File: src/rtl/uart_tx.sv
// UART transmitter: pops bytes from the transmit FIFO and sends them LSB first.
// Frame is start, 8 data bits, optional even parity, stop; tx_int is held per frame.
module uart_tx #(
  parameter int BIT_CYCLES = 16,
  parameter bit PARITY_EN  = 1'b1
) (
  input  logic       clk_uart,
  input  logic       rst_n,
  input  logic       tx_en,
  input  logic       fifo_empty,
  input  logic [7:0] txd_from_fifo,
  output logic       r_en,
  output logic       txd,
  output logic       tx_busy,
  input  logic       tx_int_clr,
  output logic       tx_int
);
  // state  | meaning
  // IDLE   | line high, waiting for tx_en with a non-empty FIFO
  // FETCH  | one-cycle FIFO pop (r_en)
  // LOAD   | capture FIFO data and its parity
  // START  | start bit, line low
  // DATA   | data bits d0..d7, LSB first
  // PARITY | even parity bit
  // STOP   | stop bit, line high; sets tx_int on exit

  localparam int              CW       = $clog2(BIT_CYCLES);
  localparam logic [CW-1:0]   CNT_LOAD = CW'(BIT_CYCLES - 1);

  typedef enum logic [2:0] {
    S_IDLE,
    S_FETCH,
    S_LOAD,
    S_START,
    S_DATA,
    S_PARITY,
    S_STOP
  } state_t;

  state_t        r_state;
  logic [CW-1:0] r_cnt;
  logic [2:0]    r_idx;
  logic [7:0]    r_shift;
  logic          r_parity;
  logic          r_txd;
  logic          r_tx_int;

  state_t        w_state_nxt;
  logic [CW-1:0] w_cnt_nxt;
  logic [2:0]    w_idx_nxt;
  logic [7:0]    w_shift_nxt;
  logic          w_parity_nxt;
  logic          w_txd_nxt;
  logic          w_bit_end;
  logic          w_int_set;

  assign w_bit_end = (r_cnt == '0);
  assign w_int_set = (r_state == S_STOP) && w_bit_end;

  always_comb begin
    w_state_nxt  = r_state;
    w_cnt_nxt    = r_cnt;
    w_idx_nxt    = r_idx;
    w_shift_nxt  = r_shift;
    w_parity_nxt = r_parity;
    case (r_state)
      S_IDLE: begin
        if (tx_en && !fifo_empty) w_state_nxt = S_FETCH;
      end
      S_FETCH: begin
        w_state_nxt = S_LOAD;
      end
      S_LOAD: begin
        w_shift_nxt  = txd_from_fifo;
        w_parity_nxt = ^txd_from_fifo;
        w_cnt_nxt    = CNT_LOAD;
        w_idx_nxt    = 3'd0;
        w_state_nxt  = S_START;
      end
      S_START: begin
        if (w_bit_end) begin
          w_cnt_nxt   = CNT_LOAD;
          w_idx_nxt   = 3'd0;
          w_state_nxt = S_DATA;
        end else begin
          w_cnt_nxt = r_cnt - CW'(1);
        end
      end
      S_DATA: begin
        if (w_bit_end) begin
          w_cnt_nxt   = CNT_LOAD;
          w_shift_nxt = {1'b0, r_shift[7:1]};
          if (r_idx == 3'd7) begin
            w_idx_nxt   = 3'd0;
            w_state_nxt = PARITY_EN ? S_PARITY : S_STOP;
          end else begin
            w_idx_nxt = r_idx + 3'd1;
          end
        end else begin
          w_cnt_nxt = r_cnt - CW'(1);
        end
      end
      S_PARITY: begin
        if (w_bit_end) begin
          w_cnt_nxt   = CNT_LOAD;
          w_state_nxt = S_STOP;
        end else begin
          w_cnt_nxt = r_cnt - CW'(1);
        end
      end
      S_STOP: begin
        if (w_bit_end) begin
          w_cnt_nxt   = '0;
          w_state_nxt = S_IDLE;
        end else begin
          w_cnt_nxt = r_cnt - CW'(1);
        end
      end
      default: begin
        w_state_nxt = S_IDLE;
      end
    endcase
  end

  // Line value follows the state being entered, so each bit appears on the same edge as its state.
  always_comb begin
    w_txd_nxt = 1'b1;
    case (w_state_nxt)
      S_START:  w_txd_nxt = 1'b0;
      S_DATA:   w_txd_nxt = w_shift_nxt[0];
      S_PARITY: w_txd_nxt = w_parity_nxt;
      default:  w_txd_nxt = 1'b1;
    endcase
  end

  always_ff @(posedge clk_uart) begin
    if (!rst_n) begin
      r_state  <= S_IDLE;
      r_cnt    <= '0;
      r_idx    <= 3'd0;
      r_shift  <= 8'h00;
      r_parity <= 1'b0;
      r_txd    <= 1'b1;
      r_tx_int <= 1'b0;
    end else begin
      r_state  <= w_state_nxt;
      r_cnt    <= w_cnt_nxt;
      r_idx    <= w_idx_nxt;
      r_shift  <= w_shift_nxt;
      r_parity <= w_parity_nxt;
      r_txd    <= w_txd_nxt;
      if (w_int_set)       r_tx_int <= 1'b1;
      else if (tx_int_clr) r_tx_int <= 1'b0;
    end
  end

  assign r_en    = (r_state == S_FETCH);
  assign tx_busy = (r_state != S_IDLE);
  assign txd     = r_txd;
  assign tx_int  = r_tx_int;

endmodule

File: config.mk
export PLATFORM = asap7
export DESIGN_NAME = uart_tx
export DESIGN_NICKNAME = d
export VERILOG_FILES = /design/src/rtl/uart_tx.sv
export SDC_FILE = /design/constraint.sdc
export NUM_CORES = 1
export LEC_CHECK = 0
export ABC_AREA = 1
export BUFFER_PORTS_ARGS = -buffer_cell BUFx2_ASAP7_75t_R
export CELL_PAD_IN_SITES_DETAIL_PLACEMENT = 0
export CELL_PAD_IN_SITES_GLOBAL_PLACEMENT = 1
export CORE_MARGIN = 1
export CORE_UTILIZATION = 46
export CORNER = BC
export DETAILED_ROUTE_END_ITERATION = 6
export GPL_ROUTABILITY_DRIVEN = 0
export PLACE_DENSITY_LB_ADDON = 0.1
export REMOVE_ABC_BUFFERS = 1
export SETUP_SLACK_MARGIN = 5.0
export SLEW_MARGIN = 20
export SYNTH_ARGS = -nofsm -noshare
export SYNTH_HDL_FRONTEND = slang
export SYNTH_SLANG_ARGS = --single-unit
File: constraint.sdc
# times in ps, capacitances in fF
create_clock -name clk_uart -period 200 [get_ports clk_uart]
set_clock_uncertainty 5 [all_clocks]
set_input_delay 20 -clock clk_uart [delete_from_list [all_inputs] [get_ports clk_uart]]
set_output_delay 20 -clock clk_uart [all_outputs]
set_load 0.5 [all_outputs]
==> reports/summary.txt, run 1 <==
P_leak - 0.0148 µW
drc violations - 0
worst skew pair latency - 35 ps
crit path DAT - 213 ps
max incr delay on CP - 60 ps
Sw Share - 0.450
Seq/Total Area, Yosys - 0.300
Netlist cell types - 25
first-pass GRT wire length - 562 µm
R2R depth - 5
yosys warns - 1
WP buf/inv - 0
TritonCTS buffer count - 3
Synth Area per Inst - 0.121 µm²
internal reg-to-reg setup slack - 10 ps
Slew Viols, Final - 0
Core ar. - 42.7 µm²
Die ar. - 75.0 µm²
port bufs - 16
design area - 23.1 µm²
WP data required - 223 ps
max-cap violations - 0
hold violation total from the final report - 0
GRT Total Usage - 0.0577
Setup TNS - 0 ps
stages on the worst setup path - 5
Crit Path Category - reg2reg
Die Y - 8.66 µm
Pre-antenna DRT Iters - 2
CP endpoint - r_idx[1]
Peak VDD IR - 7640 µV
Final setup viols - 0
fin crit period - 190 ps
Hold Startpoint - txd_from_fifo[7]
sequential share of power - 0.274
crit end category - flip-flop
Antenna Nets Post-Route - 0
worst r2r src - r_state[1]
P_sw - 452 µW
power share of the combinational group - 0.649
post-synthesis register bit count - 21
Die X - 8.66 µm
startpoint types - flip-flop
measured slew at the worst slew-check pin - 54.3 ps
Cell Area, Synth - 20.4 µm²
total gr overflow - 0
# diodes - 0
Iter 0 DRT Violations - 17
Final Util - 0.541
critical path's slowest cell - DFFHQNx1
largest net degree at the start of global routing - 17
I/O Pins - 17
FF+latch area - 6.14 µm²
vias in the first global route - 1345
PD cells - 43400 mW/mm²
htree depth - 1
CP Cell Sequence - AND3x4, NAND2x2, AO21x2, AO21x1, AND3x1
Hold Path Class - in2reg
Multi-input gate area - 11.9 µm²
M3 routed WL - 163 µm
share of cells above drive strength 1 - 0.403
WL M2 - 140 µm
Final HPWL DP - 262 µm
clk sinks - 21
Max transition margin - 0.830
final layout net count - 205
Worst Setup SP - r_state[1]
routed wire length per instance - 1.38 µm
Clk pwr share - 0.077
Vias/cell - 5.64
Placement Cell Area - 22.6 µm²
Root Buffer - BUFx2
CTS tree - built
Area Growth Syn to Fin - 13.3%
Vias - 1347
outcome - completed
RSZ-0062 raised after global routing - false
Fillers - 248
clk buf depth - 2
internal power - 552 µW
Final Cycle Share - 0.951
fmax - 5260 MHz
worst r2r dst - r_idx[1]
M4 routed WL - 16 µm
Mapped Cells - 169
crit-path max FO - 12
initial core utilization - 0.478
Top Family by Delay on Critical Path - simple AND/OR/NAND/NOR gates
clock slew at reported path FFs - 27 ps
Core Rows - 24
drt total wl - 330 µm
==> flip-flops by register name, indices dropped and copies added (netlist names) <==
signal / count
r_shift: 8
r_cnt: 4
r_idx: 3
r_state: 3
r_parity: 1
tx_int: 1
txd: 1
==> layer usage <==
layer / global-route usage / vias up / part of all wire
M4: 0.0147 / 11 / 0.048
M2: 0.126 / 703 / 0.42
M1: - / 588 / -
M3: 0.116 / 45 / 0.49
M6: 0 / 0 / 0
M5: 0.0228 / 0 / 0.030
M7: 0 / - / 0
==> layout by cell type, fill, tap and decap left out, drive strengths merged <==
| cell type | n |
|---|---|
| NAND2 | 19 |
| XNOR2 | 3 |
| OAI21 | 4 |
| AOI21 | 6 |
| AO21 | 10 |
| AND3 | 13 |
| NOR3 | 1 |
| NOR2 | 19 |
| OA21 | 16 |
| AND2 | 7 |
| NAND3 | 3 |
| DFFHQN | 21 |
| BUF | 30 |
| INV | 27 |
| OA211 | 1 |
| XOR2 | 5 |
| AO32 | 6 |
==> power by group through the flow <==
stage / Sequential [µW] / Combinational [µW] / Clock (µW)
floorplan: 289 / 521 / 0
global placement: 281 / 631 / 0
detailed placement: 282 / 633 / 0
CTS: 274 / 635 / 79.5
global route: 278 / 683 / 83.4
finish: 275 / 652 / 76.9
==> cells in the mapped netlist <==
master,n,area share
DFFHQNx1,21,0.30
INVx1,20,0.043
NAND2x1,17,0.073
NOR2x1,16,0.069
OA21x2,16,0.080
AND3x1,12,0.051
AO21x1,9,0.039
AND2x2,7,0.030
AO32x1,6,0.034
AOI21x1,6,0.034
BUFx6f,6,0.043
XOR2x2,5,0.039
INVx2,4,0.011
OAI21x1,4,0.023
NAND3x1,3,0.024
NOR2x2,3,0.021
XNOR2x2,3,0.024
BUFx2,2,0.0071
INVx3,2,0.0071
NAND2x2,2,0.014
AND3x4,1,0.010
AO21x2,1,0.0050
INVx4,1,0.0043
NOR3x1,1,0.0079
OA211x2,1,0.0057
==> worst min-delay path, stage by stage <==
cell	delay, ps
BUFx2	12
AO21x1	14
AND2x2	14
==> stage by stage <==
step           total power (µW)  cells  hold slack (ps)  setup WS [ps]
3_3_place_gp                912    232             36.9           9.35
6_report                   1000    239             5.48           9.83
3_5_place_dp                915    232             37.4           5.98
2_1_floorplan               810    161             15.0           1.74
5_1_grt                    1040    239             4.20           5.19
4_1_cts                     989    237             5.01           8.67
==> cell type report <==
| type | instances | area share |
|---|---|---|
| Clock buffer | 4 | 0.0126 |
| Multi-Input combinational cell | 113 | 0.515 |
| Tap cell | 48 | 0.0606 |
| Timing Repair Buffer | 26 | 0.0877 |
| Inverter | 27 | 0.0580 |
| Sequential cell | 21 | 0.266 |
==> kinds of logic (layout without fill, tap and decap cells) <==
group / count (synthesis) / in the layout / synth area share
simple gates: 62 / 62 / 0.300
buf+inv: 35 / 57 / 0.116
flops: 21 / 21 / 0.300
xor+xnor: 8 / 8 / 0.0629
compound gates: 43 / 43 / 0.221
==> repair_timing <==
action	in CTS	in global routing
resized for setup	0	1
endpoints found under the hold margin	1	0
setup endpoints to repair	0	2
setup buffers	0	2
hold buffers	1	0
==> how the worst min path moves through the flow <==
stage,endpoint,depth (start not counted)
floorplan,r_idx[1],1
global placement,tx_int,3
detailed placement,tx_int,3
CTS,r_shift[7],3
global route,r_shift[7],3
finish,r_shift[7],3
Note: power is estimated with default switching activity, not from simulation.
==> inputs of run 2 (changes only) <==
--- a/config.mk
+++ b/config.mk
@@ -9,11 +9,13 @@
 export BUFFER_PORTS_ARGS = -buffer_cell BUFx2_ASAP7_75t_R
 export CELL_PAD_IN_SITES_DETAIL_PLACEMENT = 0
 export CELL_PAD_IN_SITES_GLOBAL_PLACEMENT = 1
+export CORE_ASPECT_RATIO = 1.2
 export CORE_MARGIN = 1
 export CORE_UTILIZATION = 46
 export CORNER = BC
 export DETAILED_ROUTE_END_ITERATION = 6
 export GPL_ROUTABILITY_DRIVEN = 0
+export HOLD_SLACK_MARGIN = 2.0
 export PLACE_DENSITY_LB_ADDON = 0.1
 export REMOVE_ABC_BUFFERS = 1
 export SETUP_SLACK_MARGIN = 5.0
==> run 2 against run 1 <==
Maximum frequency up 0.86%. Cell area rose by 0.88%. Critical path depth unchanged. Combinational power fell by 2%. Critical path type unchanged. Via count did not move. Highest routed layer unchanged.
==> reports/summary.txt, run 2 (synthesized netlist as in run 1, its figures left out) <==
outcome - completed (unchanged)
PD cells - 43600 mW/mm² (was 43400 mW/mm²)
total gr overflow - 0 (unchanged)
first-pass GRT wire length - 573 µm (was 562 µm)
crit end category - flip-flop (unchanged)
I/O Pins - 17 (unchanged)
Die ar. - 75.1 µm² (was 75.0 µm²)
Antenna Nets Post-Route - 0 (unchanged)
Final HPWL DP - 267 µm (was 262 µm)
Die Y - 9.29 µm (was 8.66 µm)
vias in the first global route - 1367 (was 1345)
Core Rows - 26 (was 24)
largest registers - r_shift x8, r_cnt x4 (unchanged)
Final Cycle Share - 0.943 (was 0.951)
Fin Hold WS - 5.19 ps (was 5.48 ps)
max-cap violations - 0 (unchanged)
Crit Path Category - reg2reg (unchanged)
Hold Path Class - in2reg (unchanged)
Slew Viols, Final - 0 (unchanged)
WP data required - 222 ps (was 223 ps)
port bufs - 16 (unchanged)
internal reg-to-reg setup slack - 11 ps (was 10 ps)
Iter 0 DRT Violations - 13 (was 17)
crit-path max FO - 12 (unchanged)
startpoint types - flip-flop (unchanged)
Peak VDD IR - 6620 µV (was 7640 µV)
fin crit period - 189 ps (was 190 ps)
routed wire length per instance - 1.38 µm (about the same)
crit path DAT - 211 ps (was 213 ps)
share of cells above drive strength 1 - 0.405 (was 0.403)
clk sinks - 21 (unchanged)
hold violation total from the final report - 0 (unchanged)
GRT Total Usage - 0.0585 (was 0.0577)
P_leak - 0.0150 µW (was 0.0148 µW)
Area Growth Syn to Fin - 14.3% (was 13.3%)
Largest Register - r_shift (unchanged)
Pwr Total - 1020 µW (was 1000 µW)
initial core utilization - 0.480 (was 0.478)
Root Buffer - BUFx2 (unchanged)
Vias - 1347 (unchanged)
drc violations - 0 (unchanged)
Vias/cell - 5.57 (was 5.64)
FF+latch area - 6.15 µm² (was 6.14 µm²)
most frequent cells in the layout - 20 x INVx1, 20 x BUFx2, 19 x DFFHQNx1 (was 21 x BUFx2, 20 x INVx1, 20 x DFFHQNx1)
measured slew at the worst slew-check pin - 47.0 ps (was 54.3 ps)
Setup TNS - 0 ps (unchanged)
max reg flops - 8 (unchanged)
Pre-antenna DRT Iters - 2 (unchanged)
Max transition margin - 0.853 (was 0.830)
worst skew pair latency - 35 ps (about the same)
fmax - 5300 MHz (was 5260 MHz)
drt total wl - 334 µm (was 330 µm)
final layout net count - 204 (was 205)
TritonCTS buffer count - 3 (unchanged)
max incr delay on CP - 59 ps (was 60 ps)
Die X - 8.08 µm (was 8.66 µm)
CTS tree - built (unchanged)
Multi-input gate area - 11.9 µm² (unchanged)
htree depth - 1 (unchanged)
Core ar. - 42.5 µm² (was 42.7 µm²)
critical path's slowest cell - DFFHQNx2 (was DFFHQNx1)
RSZ-0062 raised after global routing - false (unchanged)
Fillers - 241 (was 248)
Final setup viols - 0 (unchanged)
CP Cell Sequence - AND3x4, NAND2x2, AO21x2, AO21x1, AND3x1 (unchanged)
clock slew at reported path FFs - 28 ps (was 27 ps)
# diodes - 0 (unchanged)
largest net degree at the start of global routing - 17 (unchanged)
clk buf depth - 2 (unchanged)
==> run 2: cell type report <==
class / count / share of cell area
multi-input combinational: 113 / 0.511
sequential: 21 / 0.264
timing repair buffer: 25 / 0.0832
tap: 52 / 0.0650
inverter: 27 / 0.0575
clock buffer: 4 / 0.0194
==> run 2: what timing repair did <==
action	CTS	global route
hold buffers	1	0
setup buffers	0	1
hold endpoints to repair	1	0
setup endpoints to repair	0	2
resized for setup	0	2
==> run 2: layer usage <==
metal / track usage / routed length (µm) / vias up
M3: 0.131 / 181 / 42
M4: 0.0168 / 19 / 5
M7: 0 / 0 / -
M2: 0.118 / 129 / 714
M5: 0.0149 / 4 / 0
M1: - / - / 586
M6: 0 / 0 / 0
==> run 2: metrics by stage <==
step | cells | area [µm²] | setup slack (ps) | util
floorplan | 161 | 19.4 | 1.74 | -
global placement | 236 | 22.7 | 12.0 | 0.534
detailed placement | 236 | 22.7 | 9.68 | 0.534
CTS | 241 | 23.2 | 9.23 | 0.546
global route | 242 | 23.3 | 5.51 | 0.549
finish | 242 | 23.3 | 11.4 | 0.549
==> run 2: worst paths after layout <==
path                                       start         end  depth (start not counted)
worst max register to register        r_state[1]    r_idx[1]                          5
worst min-delay path            txd_from_fifo[7]  r_shift[7]                          3
worst max-delay path                  r_state[1]    r_idx[1]                          5
worst min register to register          r_cnt[3]    r_cnt[3]                          2
==> run 2: power by group <==
group	switching [µW]	internal, µW	total, µW
sequential	36.9	237	274
clock	52.0	54.4	106
combinational	361	275	636
==> run 2: worst max-delay path: cells and delay by family (launching register included) <==
family / cells / cell delay, ps
simple gates: 3 / 76
flops: 1 / 59
compound gates: 2 / 37
==> inputs of run 3 (changes only) <==
--- a/config.mk
+++ b/config.mk
@@ -11,7 +11,7 @@
 export CELL_PAD_IN_SITES_GLOBAL_PLACEMENT = 1
 export CORE_ASPECT_RATIO = 1.2
 export CORE_MARGIN = 1
-export CORE_UTILIZATION = 46
+export CORE_UTILIZATION = 41
 export CORNER = BC
 export DETAILED_ROUTE_END_ITERATION = 6
 export GPL_ROUTABILITY_DRIVEN = 0
@@ -19,6 +19,7 @@
 export PLACE_DENSITY_LB_ADDON = 0.1
 export REMOVE_ABC_BUFFERS = 1
 export SETUP_SLACK_MARGIN = 5.0
+export SKIP_LAST_GASP = 1
 export SLEW_MARGIN = 20
 export SYNTH_ARGS = -nofsm -noshare
 export SYNTH_HDL_FRONTEND = slang
==> constraint.sdc (replaced) <==
# times in ps, capacitances in fF
create_clock -name clk_uart -period 160 [get_ports clk_uart]
set_clock_uncertainty 5 [all_clocks]
set_input_delay 32 -clock clk_uart [delete_from_list [all_inputs] [get_ports clk_uart]]
set_output_delay 32 -clock clk_uart [all_outputs]
set_load 0.5 [all_outputs]
==> run 3 against run 2 <==
The run now ends with setup timing unresolved. First-iteration DRC count fell by 38%. Global-route usage increased by 0.49 points. Sequential power grew 21%. Die area grew 9.3%. Clock power shrank 8%. Routed wire length is 17% higher. Sequential cell count did not move. Via count is 14% higher.
==> reports/summary.txt, run 3 (synthesized netlist as in run 1, its figures left out) <==
largest net degree at the start of global routing - 12 (was 17)
Largest Register - r_shift (unchanged)
most frequent cells in the layout - 32 x BUFx3, 20 x DFFHQNx1, 19 x INVx1 (was 20 x INVx1, 20 x BUFx2, 19 x DFFHQNx1)
Vias - 1537 (was 1347)
fmax - 5350 MHz
Hold Path Class - in2reg (unchanged)
outcome - finished with violations (was completed)
PD cells - 58000 mW/mm² (was 43600 mW/mm²)
WL M2 - 155 µm (was 129 µm)
Die ar. - 82.1 µm² (was 75.1 µm²)
WHS Path Cells - 3 (unchanged)
commonest non-fill, non-tap cell in the layout - BUFx3
Iter 0 DRT Violations - 8 (was 13)
Final Cycle Share - 1.17
routed wire length per instance - 1.40 µm (was 1.38 µm)
total gr overflow - 0 (unchanged)
Root Buffer - BUFx2 (unchanged)
Pwr Total - 1580 µW (was 1020 µW)
setup slack after layout - -27.1 ps (was 11.4 ps)
Max transition margin - 0.883 (was 0.853)
Antenna Nets Post-Route - 0 (unchanged)
M3 routed WL - 208 µm (was 181 µm)
drc violations - 0 (unchanged)
Peak VDD IR - 9050 µV (was 6620 µV)
Hold-fix buffers, CTS - 0 (was 1)
first-pass GRT wire length - 662 µm (was 573 µm)
startpoint types - flip-flop (unchanged)
# diodes - 0 (unchanged)
Die Y - 9.73 µm (was 9.29 µm)
largest registers - r_shift x8, r_cnt x4 (unchanged)
M4 routed WL - 16 µm (was 19 µm)
port bufs - 16 (unchanged)
Core Rows - 28 (was 26)
TritonCTS buffer count - 3 (unchanged)
clock slew at reported path FFs - 28 ps (about the same)
Pre-antenna DRT Iters - 2 (unchanged)
internal power - 936 µW (was 567 µW)
crit-path max FO - 4 (was 12)
sequential share of power - 0.211 (was 0.269)
CTS tree - built (unchanged)
fin crit period - 187 ps
share of cells above drive strength 1 - 0.509 (was 0.405)
failing checks - setup timing
clk sinks - 21 (unchanged)
RSZ-0062 raised after global routing - true (was false)
Vias/cell - 5.53 (was 5.57)
crit path DAT - 150 ps (was 211 ps)
hold violation total from the final report - 0 (unchanged)
measured slew at the worst slew-check pin - 37.6 ps (was 47.0 ps)
Sw Share - 0.407 (was 0.443)
final layout net count - 236 (was 204)
worst skew pair latency - 35 ps (about the same)
I/O Pins - 17 (unchanged)
Slew Viols, Final - 0 (unchanged)
R2R depth - 9 (was 5)
WP data required - 123 ps (was 222 ps)
max-cap violations - 0 (unchanged)
max reg flops - 8 (unchanged)
htree depth - 1 (unchanged)
power share of the combinational group - 0.728 (was 0.626)
dpl ws - -17.6 ps (was 9.68 ps)
crit end category - output port (was flip-flop)
drt total wl - 390 µm (was 334 µm)
Die X - 8.44 µm (was 8.08 µm)
P_leak - 0.0195 µW (was 0.0150 µW)
Final Util - 0.565 (was 0.549)
clk buf depth - 2 (unchanged)
Clk pwr share - 0.062 (was 0.105)
Area Growth Syn to Fin - 33.4% (was 14.3%)
Final setup viols - 21 (was 0)
P_sw - 642 µW (was 450 µW)
GRT Total Usage - 0.0634 (was 0.0585)
initial core utilization - 0.423 (was 0.480)
Crit Path Category - reg2out (was reg2reg)
Final HPWL DP - 303 µm (was 267 µm)
Core ar. - 48.2 µm² (was 42.5 µm²)
vias in the first global route - 1519 (was 1367)
## run 3: cell count changes in the layout (fill, tap and decap cells not counted), sizes merged
| cell | delta |
|---|---|
| BUF | +32 |
## run 3: power groups by stage
stage | clock network, µW | logic (µW) | registers (µW)
2_1_floorplan | 0 | 651 | 361
4_1_cts | 98.6 | 1120 | 332
3_3_place_gp | 0 | 1020 | 342
5_1_grt | 104 | 1200 | 335
3_5_place_dp | 0 | 1020 | 342
6_report | 97.1 | 1150 | 332
## run 3: layer usage
| metal | track usage | share of wire |
|---|---|---|
| M4 | 0.0172 | 0.041 |
| M3 | 0.135 | 0.53 |
| M5 | 0.0210 | 0.026 |
| M6 | 0 | 0 |
| M2 | 0.133 | 0.40 |
| M7 | 0 | 0 |
## run 3: final timing paths
| check | from | to | slack [ps] |
|---|---|---|---|
| max | r_state[0] | r_en | -27 |
| min | tx_int_clr | tx_int | 8 |
| max reg2reg | r_state[0] | txd | -25 |
| min reg2reg | r_idx[1] | r_idx[1] | 42 |
## run 3: worst max-delay path, stage by stage (launching register included)
cell	delay, ps
DFFHQNx2	50
BUFx6f	17
INVx4	6
BUFx6f	12
AND3x1	17
BUFx3	12
## run 3: stage by stage
step	hold slack [ps]	TNS (ps)	instance area, µm²	std cells
global placement	40.3	-174	25.3	267
CTS	8.29	-350	27.0	277
floorplan	27.0	-474	19.4	161
global route	7.57	-487	27.2	278
finish	8.42	-390	27.2	278
detailed placement	41.4	-201	25.3	267
## run 3: layout make-up
cell class,count,area [µm²]
multi-input combinational,113,12.2
clock buffer,4,0.292
sequential,21,6.14
tap,56,1.63
fill,252,21.0
inverter,27,1.41
timing repair buffer,57,5.51
## run 3: what timing repair did
item                       4_1_cts  5_1_grt
hold endpoints to repair         0        0
setup endpoints to repair       22       22
pin swaps                        4        4
gates resized for setup         20        4
setup buffers                    6        1
gates cloned                     0        0
